<file path="config.mk">
export PLATFORM = asap7
export DESIGN_NAME = alu8_seq
export DESIGN_NICKNAME = d
export VERILOG_FILES = /design/src/rtl/alu8_seq.sv
export SDC_FILE = /design/constraint.sdc
export NUM_CORES = 1
export LEC_CHECK = 0
export BUFFER_PORTS_ARGS = -buffer_cell BUFx2_ASAP7_75t_R
export CAP_MARGIN = 20
export CORE_MARGIN = 1.2
export CORE_UTILIZATION = 55
export CORNER = WC
export CTS_BUF_LIST = BUFx4_ASAP7_75t_R
export DETAILED_ROUTE_END_ITERATION = 8
export PLACE_DENSITY = 0.82
export SLEW_MARGIN = 20
export SYNTH_ARGS = -nofsm -noshare
export SYNTH_HDL_FRONTEND = slang
export SYNTH_SLANG_ARGS = --single-unit
</file>
<file path="constraint.sdc">
# times in ps, capacitances in fF
create_clock -name clk -period 450 [get_ports clk]
set_input_delay 90 -clock clk [delete_from_list [all_inputs] [get_ports clk]]
set_output_delay 90 -clock clk [all_outputs]
set_load 0.5 [all_outputs]
</file>
<file path="src/rtl/alu8_seq.sv">
// 8-bit ALU sequencer: runs one external 4-bit slice twice
// (low nibble, then high nibble) and assembles result and flags.
module alu8_seq (
  input  logic       clk,
  input  logic       reset,
  input  logic       start,
  input  logic [3:0] op_s,
  input  logic       op_m,
  input  logic [7:0] a,
  input  logic [7:0] b,
  input  logic       ci,
  output logic       busy,
  output logic       done,
  output logic [7:0] result,
  output logic       co,
  output logic       hc,
  output logic       zero,
  output logic       neg,
  output logic [3:0] sa,
  output logic [3:0] sb,
  output logic       sci,
  output logic       sm,
  output logic [3:0] ss,
  input  logic [3:0] sf,
  input  logic       sg,
  input  logic       sp
);

  typedef enum logic [1:0] {
    IDLE,
    LO,
    HI,
    DONE
  } state_t;

  state_t     state_q, state_d;
  logic [7:0] a_q, a_d;
  logic [7:0] b_q, b_d;
  logic       ci_q, ci_d;
  logic       m_q, m_d;
  logic [3:0] s_q, s_d;
  logic       c4_q, c4_d;
  logic [3:0] lo_q, lo_d;
  logic [7:0] result_q, result_d;
  logic       co_q, co_d;
  logic       hc_q, hc_d;
  logic       zero_q, zero_d;
  logic       neg_q, neg_d;
  logic [3:0] sa_w, sb_w;
  logic       sci_w;

  always_ff @(posedge clk or posedge reset) begin
    if (reset) begin
      state_q  <= IDLE;
      a_q      <= '0;
      b_q      <= '0;
      ci_q     <= 1'b0;
      m_q      <= 1'b0;
      s_q      <= '0;
      c4_q     <= 1'b0;
      lo_q     <= '0;
      result_q <= '0;
      co_q     <= 1'b0;
      hc_q     <= 1'b0;
      zero_q   <= 1'b0;
      neg_q    <= 1'b0;
    end else begin
      state_q  <= state_d;
      a_q      <= a_d;
      b_q      <= b_d;
      ci_q     <= ci_d;
      m_q      <= m_d;
      s_q      <= s_d;
      c4_q     <= c4_d;
      lo_q     <= lo_d;
      result_q <= result_d;
      co_q     <= co_d;
      hc_q     <= hc_d;
      zero_q   <= zero_d;
      neg_q    <= neg_d;
    end
  end

  always_comb begin
    state_d  = state_q;
    a_d      = a_q;
    b_d      = b_q;
    ci_d     = ci_q;
    m_d      = m_q;
    s_d      = s_q;
    c4_d     = c4_q;
    lo_d     = lo_q;
    result_d = result_q;
    co_d     = co_q;
    hc_d     = hc_q;
    zero_d   = zero_q;
    neg_d    = neg_q;
    sa_w     = '0;
    sb_w     = '0;
    sci_w    = 1'b0;
    unique case (state_q)
      IDLE: begin
        if (start) begin
          a_d     = a;
          b_d     = b;
          ci_d    = ci;
          m_d     = op_m;
          s_d     = op_s;
          state_d = LO;
        end
      end
      LO: begin
        sa_w    = a_q[3:0];
        sb_w    = b_q[3:0];
        sci_w   = ci_q & m_q;
        lo_d    = sf;
        c4_d    = m_q & (sg | (sp & sci_w));
        state_d = HI;
      end
      HI: begin
        sa_w     = a_q[7:4];
        sb_w     = b_q[7:4];
        sci_w    = c4_q;
        // Visible result and all flags move together, only here.
        result_d = {sf, lo_q};
        co_d     = m_q & (sg | (sp & c4_q));
        hc_d     = c4_q;
        zero_d   = ({sf, lo_q} == 8'h00);
        neg_d    = sf[3];
        state_d  = DONE;
      end
      DONE: begin
        state_d = IDLE;
      end
    endcase
  end

  assign busy   = (state_q != IDLE);
  assign done   = (state_q == DONE);
  assign result = result_q;
  assign co     = co_q;
  assign hc     = hc_q;
  assign zero   = zero_q;
  assign neg    = neg_q;
  assign sa     = sa_w;
  assign sb     = sb_w;
  assign sci    = sci_w;
  assign sm     = m_q;
  assign ss     = s_q;

endmodule
</file>
==> flow_metrics.tcl, run 1 <==
set metrics [dict create \
    fin_util_pct 76.0 \
    path_delay_family "flip-flops" \
    crit_required_ps 360 \
    nFillCells 274 \
    syn_area_per_cell_um2 0.159 \
    cp-end-kind "primary output" \
    dp_hpwl_um 382 \
    dr.pass1.iters 4 \
    grt_setup_unrepaired "yes" \
    synth_top_area_share_pct 53.7 \
    setup_viol 0 \
    synthFlopType "DFFASRHQNx1" \
    crit_path_start_kind "flip-flop" \
    synthDistinctLibCells 23 \
    power_density_nw_per_um2 11800 \
    ios 59 \
    hold_viol 0 \
    netSwitchingPower_uw 147 \
    die_h_um 9.57 \
    gr-total-overflow 0 \
    place.gp.congestion 0.542 \
    areaGrowthSynthToFinish_pct 28.4 \
    grt_pass1_wl_um 808 \
    clock-root-buffer "BUFx4" \
    syn_inst 178 \
    seq_area_frac_synth_pct 53.7 \
    wl_m4_um 53 \
    cp_data_arrival_time_ps 359 \
    synth_seq_cells 40 \
    finalWirelength_um 496 \
    port_buffers 58 \
    finalCritPeriodShare_pct 99.7 \
    run_status "finished, final reports clean" \
    drc_errors 0 \
    postSynth.asyncResetShare_pct 100 \
    routed_via_density 5.81 \
    report.final.slew_viol_count 0 \
    power.leakage_nw 323 \
    start_util_pct 59.1 \
    fin_area_um2 36.3 \
    pre_cts_ws_ps 54.8 \
    antenna_left 0 \
    diodes 0 \
    clock_latency_ps 79 \
    tightest_slew_ps 110 \
    hold_class "in2async" \
    pwr-share-seq_pct 39.9 \
    worst-path-buf-inv 2 \
    cts.sinks 40 \
    vias 1959 \
    switching_share_pct 34.3 \
    grt_max_degree 45 \
    cap_violations 0 \
    worstPathCellList "BUFx3 -> AND4x1 -> AO21x1 -> BUFx2" \
    clkPwrFrac_pct 9.7 \
    dr_wl_m3_um 235 \
    cts_tree "done" \
    drive_gt1_share_pct 42.5 \
    wl_m2_um 173 \
    critical_path_class "reg2out" \
    grt_pass1_vias 1871 \
    die_area_um2 91.5 \
    clkSlewWorstSetupHoldPaths_ps 34 \
    yosysTopAreaCell "DFFASRHQNx1" \
    cts_made_buffers 5 \
    placed_area_um2 34.9 \
    max_freq_ghz 2.23 \
    cellInternalPower_uw 282 \
    core_area_um2 47.7 \
    fin_nets 318 \
    yosysWarnings 1 \
    final_cell_mix "65 x BUFx2, 40 x DFFASRHQNx1, 40 x TIEHIx1" \
    syn_area_um2 28.2 \
    crit_path_top_delay_cell "DFFASRHQNx1" \
    finClkSkew_ps 4.59 \
    rows 25 \
    fin_crit_ps 449 \
    cts.path.max_buffers 2 \
    pwr-share-comb_pct 50.4 \
    die_x_um 9.57 \
    critPathMaxFanout 17 \
    synth_area_leaders "DFFASRHQNx1 54%, OA21x2 13%, NAND2x1 8.1%" \
    ir_drop_v 0.00307 \
    wl_per_cell_um 1.47 \
    drt-initial-drc-count 31 \
    layout_commonest_cell "BUFx2" \
    htree_levels 2 \
    grt_use_total_pct 6.99 \
    worst_slack_ps 1.18 \
    slowest_delay_ps 111 \
    hold_buffers 0 \
    slew_headroom_pct 65.7 \
]
-- routing by layer --
metal | share of wire, % | up-vias | track usage, %
M2 | 35 | 1057 | 14.4
M1 | - | 753 | -
M6 | 0 | 0 | 0
M3 | 47 | 113 | 13.1
M7 | 0 | - | 0
M4 | 11 | 36 | 3.47
M5 | 6.7 | 0 | 3.47
-- final timing paths --
check	from	endpoint	slack [ps]	cells past startpoint
max	state_q[1]$_DFFE_PP0P_	sci	1	4
min	reset	result[6]$_DFFE_PP0P_	24	2
max reg2reg	state_q[0]$_DFFE_PP0P_	a_q[6]$_DFFE_PP0P_	56	6
min reg2reg	result[0]$_DFFE_PP0P_	result[0]$_DFFE_PP0P_	84	1
max in group asynchronous	reset	a_q[3]$_DFFE_PP0P_	295	4
min in group clk	a[4]	a_q[4]$_DFFE_PP0P_	40	2
-- stage by stage --
step                power (mW)  cells  hold slack, ps  TNS, ps
floorplan                0.338    217            80.9        0
global placement         0.374    320            84.9        0
detailed placement       0.378    322            85.4        0
CTS                      0.427    333            27.1        0
global route             0.448    337            25.5    -76.6
finish                   0.430    337            24.4        0
-- worst reg2reg max path, stage delays in order, from the launching register on --
cell and delay (ps):
DFFASRHQNx1 109, BUFx3 43, BUFx6f 27, BUFx3 36
NAND3x2 26, BUFx6f 62, OA21x2 65
-- kinds of logic (layout without fill, tap and decap cells) --
logic type | after synthesis | count (layout) | synth area share [%]
buf+inv | 39 | 109 | 10.2
other cells | 1 | 40 | 0.155
compound gates | 54 | 54 | 21.2
flops | 40 | 40 | 53.7
simple gates | 44 | 44 | 14.7
-- layout make-up --
class / instances / area (um^2) / share of cell area [%]
clock buffers: 5 / 0.510 / 1.41
clock inverters: 2 / 0.117 / 0.322
inverters: 28 / 1.28 / 3.54
multi-input cells: 98 / 10.1 / 28.0
flip-flops and latches: 40 / 15.2 / 41.8
well taps: 50 / 1.46 / 4.02
tie cells: 40 / 1.75 / 4.82
repair buffers: 74 / 5.85 / 16.1
-- repair_timing --
| action | CTS | global route |
|---|---|---|
| endpoints found under the setup margin | 9 | 11 |
| setup buffers | 4 | 4 |
| gates resized for setup | 4 | 1 |
| pin swaps | 1 | 0 |
| gates cloned | 0 | 0 |
-- synth_stat cells, types with 2 or more instances --
| library cell | n |
|---|---|
| DFFASRHQNx1 | 40 |
| BUFx12f | 3 |
| AND3x1 | 4 |
| BUFx6f | 2 |
| OA21x2 | 35 |
| NAND2x1 | 26 |
| AOI21x1 | 2 |
| AO21x1 | 6 |
| AO22x1 | 2 |
| OAI22x1 | 8 |
| INVx1 | 26 |
| OR3x1 | 8 |
| BUFx4f | 2 |
| AND4x1 | 3 |
| BUFx2 | 3 |
-- power groups by stage --
stage	logic, mW	registers (mW)	clock network (mW)
after floorplan	0.168	0.171	0
after global placement	0.199	0.175	0
after detailed placement	0.203	0.175	0
after CTS	0.213	0.172	0.0418
after global routing	0.229	0.174	0.0448
final	0.216	0.172	0.0417
-- state kept, by name (all words and copies together), names as in the netlist --
register / flops
a_q: 8
b_q: 8
c4_q: 1
ci_q: 1
co: 1
hc: 1
lo_q: 4
result: 8
sm: 1
ss: 4
state_q: 2
zero: 1
No activity file was read; power rests on OpenSTA's default activity.
==> inputs of run 2 (changes only) <==
--- a/config.mk
+++ b/config.mk
@@ -13,6 +13,7 @@
 export CTS_BUF_LIST = BUFx4_ASAP7_75t_R
 export DETAILED_ROUTE_END_ITERATION = 8
 export PLACE_DENSITY = 0.82
+export SETUP_SLACK_MARGIN = 5.0
 export SLEW_MARGIN = 20
 export SYNTH_ARGS = -nofsm -noshare
 export SYNTH_HDL_FRONTEND = slang
==> flow_metrics.tcl, run 2 (synthesized netlist as in run 1, its figures left out) <==
set metrics [dict create \
    run_status "finished, final reports clean" \
    die_h_um 9.57 \
    clkPwrFrac_pct 9.3 \
    ir_drop_v 0.00297 \
    clock-root-buffer "BUFx4" \
    clock_latency_ps 80 \
    diodes 0 \
    critPathMaxFanout 3 \
    grt_pass1_vias 1877 \
    cts_tree "done" \
    nFillCells 256 \
    power_density_nw_per_um2 12100 \
    wl_m4_um 55 \
    antenna_left 0 \
    areaGrowthSynthToFinish_pct 30.9 \
    clkSlewWorstSetupHoldPaths_ps 33 \
    dp_hpwl_um 382 \
    cap_violations 0 \
    hold_viol 0 \
    gr-total-overflow 0 \
    netSwitchingPower_uw 152 \
    multi_input_area_um2 10.2 \
    grt_pass1_wl_um 810 \
    wl_m2_um 173 \
    fin_crit_ps 444 \
    max_freq_ghz 2.25 \
    hold_ws_ps 25.2 \
    setup_viol 0 \
    fin_area_um2 37.0 \
    crit_required_ps 360 \
    report.final.slew_viol_count 0 \
    ios 59 \
    cp-end-kind "primary output" \
    cp_data_arrival_time_ps 354 \
    r2r_start "state_q[0]$_DFFE_PP0P_" \
    finalWirelength_um 523 \
    core_area_um2 47.7 \
    startpoint "state_q[0]$_DFFE_PP0P_" \
    dr.pass1.iters 4 \
    grt_setup_unrepaired "yes" \
    dr_wl_m3_um 261 \
    crit_path_start_kind "flip-flop" \
    power.leakage_nw 339 \
    cts.path.max_buffers 2 \
    layout_commonest_cell "BUFx2" \
    place.gp.congestion 0.542 \
    start_util_pct 59.1 \
    pwr-share-comb_pct 52.2 \
    drc_errors 0 \
    grt_use_total_pct 7.01 \
    reg2reg_slack_ps 51 \
    grt_max_degree 45 \
    drt-initial-drc-count 22 \
    finalCritPeriodShare_pct 98.6 \
    placed_area_um2 34.9 \
    cellInternalPower_uw 295 \
    wl_per_cell_um 1.53 \
    cts.sinks 40 \
    port_buffers 58 \
    drive_gt1_share_pct 43.6 \
    hold_class "in2async" \
    cts_made_buffers 5 \
    vias 2010 \
    die_x_um 9.57 \
    final_cell_mix "58 x BUFx2, 40 x DFFASRHQNx1, 40 x TIEHIx1" \
    hold_buffers 0 \
    routed_via_density 5.89 \
    ff_latch_area_um2 15.2 \
    switching_share_pct 34.0 \
    rows 25 \
    pwr-share-seq_pct 38.5 \
    slew_headroom_pct 64.4 \
    die_area_um2 91.5 \
    tightest_slew_ps 114 \
    htree_levels 2 \
    setup_tns_ps 0 \
    finClkSkew_ps 4.71 \
    fin_nets 322 \
    critical_path_class "reg2out" \
]
run 2: what timing repair did:
item | 4_1_cts | 5_1_grt
cloned | 0 | 1
pin swaps | 1 | 6
endpoints found under the hold margin | 0 | 0
setup endpoints to repair | 11 | 11
resized for setup | 5 | 18
setup buffers | 5 | 6
run 2: power by group through the flow:
stage	Clock [mW]	Combinational, mW	Sequential, mW
2_1_floorplan	0	0.168	0.171
3_3_place_gp	0	0.199	0.175
3_5_place_dp	0	0.203	0.175
4_1_cts	0.0418	0.215	0.172
5_1_grt	0.0450	0.246	0.174
6_report	0.0417	0.234	0.172
run 2: through the flow:
stage | utilization, % | power (mW) | cells | setup WS, ps
final | 77.4 | 0.447 | 341 | 6.27
after global routing | 77.4 | 0.466 | 341 | -4.16
after CTS | 75.5 | 0.429 | 334 | 2.84
after floorplan | - | 0.338 | 217 | 93.1
after global placement | 72.4 | 0.374 | 320 | 58.9
after detailed placement | 73.0 | 0.378 | 322 | 54.8
run 2: layer usage:
metal	up-vias	share of wire (%)	GRT usage, %
M1	761	-	-
M2	1096	33	14.5
M3	117	50	13.1
M4	36	11	3.47
M5	0	6.1	3.47
M6	0	0	0
M7	-	0	0
run 2: final timing paths:
check | cells after the start | to
max in group asynchronous | 4 | a_q[0]$_DFFE_PP0P_
setup reg to reg | 6 | ci_q$_DFFE_PP0P_
setup / recovery | 5 | sci
hold / removal | 2 | result[4]$_DFFE_PP0P_
hold reg to reg | 1 | result[0]$_DFFE_PP0P_
min in group clk | 2 | a_q[2]$_DFFE_PP0P_
run 2: area by class of cell:
type / instances / area share [%]
Clock buffer: 5 / 1.38
Timing Repair Buffer: 78 / 17.5
Tie cell: 40 / 4.73
Multi-Input combinational cell: 98 / 27.6
Inverter: 28 / 3.47
Clock inverter: 2 / 0.316
Sequential cell: 40 / 41.0
Tap cell: 50 / 3.94
run 2: critical path, cell delays in order, from the launching register on:
cell         delay (ps)
DFFASRHQNx1         112
BUFx3                46
BUFx6f               29
AND2x4               29
AO21x1               30
BUFx3                26
==> inputs of run 3 (changes only) <==
==> constraint.sdc (replaced) <==
# times in ps, capacitances in fF
create_clock -name clk -period 450 [get_ports clk]
set_input_delay 22.5 -clock clk [delete_from_list [all_inputs] [get_ports clk]]
set_output_delay 22.5 -clock clk [all_outputs]
set_load 0.5 [all_outputs]
==> flow_metrics.tcl, run 3 (synthesized netlist as in run 1, its figures left out) <==
set metrics [dict create \
    grt_pass1_wl_um 931 \
    cts.path.max_buffers 2 \
    die_area_um2 91.5 \
    slew_headroom_pct 62.5 \
    hold_viol 0 \
    reg2reg_slack_ps 58 \
    cp_data_arrival_time_ps 380 \
    ir_drop_v 0.00283 \
    rows 25 \
    startpoint "state_q[1]$_DFFE_PP0P_" \
    power_density_nw_per_um2 10800 \
    fin_nets 368 \
    worstRegToRegCells 5 \
    clkSlewWorstSetupHoldPaths_ps 35 \
    start_util_pct 59.1 \
    crit_path_start_kind "flip-flop" \
    hold_ws_ps 2.42 \
    finalPower_uw 432 \
    crit_path_top_delay_cell "DFFASRHQNx1" \
    dp_hpwl_um 382 \
    die_h_um 9.57 \
    finalWirelength_um 566 \
    finClkSkew_ps 4.59 \
    cts_tree "done" \
    drc_errors 0 \
    critical_path_class "reg2out" \
    die_x_um 9.57 \
    clock_latency_ps 80 \
    endpoint "sa[3]" \
    wl_per_cell_um 1.46 \
    drt-initial-drc-count 46 \
    areaGrowthSynthToFinish_pct 41.0 \
    crit_required_ps 428 \
    cts_made_buffers 5 \
    dr.pass1.iters 3 \
    final_cell_mix "119 x BUFx2, 40 x DFFASRHQNx1, 40 x TIEHIx1" \
    power.leakage_nw 366 \
    grt_max_degree 27 \
    hold_class "in2reg" \
    tightest_slew_ps 120 \
    cp-end-kind "primary output" \
    cap_violations 0 \
    cts.sinks 40 \
    htree_levels 2 \
    antenna_left 0 \
    ios 59 \
    vias 2201 \
    grt_use_m4_pct 3.93 \
    slowest_delay_ps 117 \
    finalCritPeriodShare_pct 89.4 \
    r2r_start "state_q[0]$_DFFE_PP0P_" \
    diodes 0 \
    max_freq_ghz 2.48 \
    port_buffers 58 \
    grt-busiest-layer "M3" \
    grt_util_m2_pct 16.1 \
    grt_use_total_pct 8.03 \
    grt_pass1_vias 2112 \
    placed_area_um2 34.8 \
    routed_via_density 5.67 \
    gr-total-overflow 0 \
    place.gp.congestion 0.548 \
    setup_tns_ps 0 \
    report.final.slew_viol_count 0 \
    run_status "finished, final reports clean" \
    critPathMaxFanout 11 \
    fin_area_um2 39.8 \
    setup_viol 0 \
    drive_gt1_share_pct 51.5 \
    reg2reg_to "ss[1]$_DFFE_PP0P_" \
    grt_setup_unrepaired "no" \
    layout_commonest_cell "BUFx2" \
    worstPathCellList "NAND2x1 -> BUFx3 -> OAI22x1 -> BUFx2" \
    fin_crit_ps 403 \
    clock-root-buffer "BUFx4" \
    use_m3_pct 16.2 \
    core_area_um2 47.7 \
]
[run 3: changes by cell type in the layout (fill, tap and decap cells not counted), sizes merged]
cell  delta
BUF     +46
INV      +1
[run 3: metal layers]
| layer | vias up | wire length, um |
|---|---|---|
| M7 | - | 0 |
| M6 | 0 | 0 |
| M5 | 0 | 31 |
| M4 | 33 | 62 |
| M3 | 141 | 285 |
| M2 | 1173 | 187 |
| M1 | 854 | - |
[run 3: worst min path at each step]
stage          slack [ps]    start  cells past startpoint                  end
2_1_floorplan          37     b[0]                      1   b_q[0]$_DFFE_PP0P_
3_3_place_gp           63  op_s[3]                      2    ss[3]$_DFFE_PP0P_
3_5_place_dp           48    reset                      2    ss[0]$_DFFE_PP0P_
4_1_cts                 1       sp                      3       co$_DFFE_PP0P_
5_1_grt                 1    sf[2]                      3  lo_q[2]$_DFFE_PP0P_
6_report                2    sf[2]                      3  lo_q[2]$_DFFE_PP0P_
[run 3: area by class of cell]
| class | count | area, um^2 |
|---|---|---|
| Fill cell | 221 | 7.92 |
| Tap cell | 50 | 1.46 |
| Multi-Input combinational cell | 98 | 10.2 |
| Inverter | 28 | 1.28 |
| Clock buffer | 5 | 0.510 |
| Sequential cell | 40 | 15.2 |
| Tie cell | 40 | 1.75 |
| Clock inverter | 3 | 0.175 |
| Timing Repair Buffer | 124 | 9.29 |
[run 3: where the power goes]
part	internal (mW)	switching [mW]	leakage, nW	total [mW]
Clock	0.0171	0.0265	10.4	0.0436
Combinational	0.119	0.0974	250	0.216
Sequential	0.144	0.0280	105	0.172
Total	0.280	0.152	366	0.432
[run 3: critical path: cells and delay by family (launching register included)]
kind	cells	cell delay, ps
AOI/OAI and AO/OA	1	30
and+or+nand+nor	1	49
DFF	1	117
buffers and inverters	2	101
[run 3: timing repair]
item | CTS | global route
resized for setup | 1 | 0
endpoints found under the hold margin | 40 | 2
hold buffers | 52 | 2
endpoints found under the setup margin | 9 | 0
setup buffers | 5 | 0
[run 3: per-stage QoR]
step                      worst slack (ps)  util (%)  std cells
after floorplan                        149         -        217
after global placement                63.5      72.1        319
after detailed placement              53.7      72.8        321
after CTS                             53.5      83.1        386
after global routing                  36.1      83.4        388
final                                 47.5      83.4        388
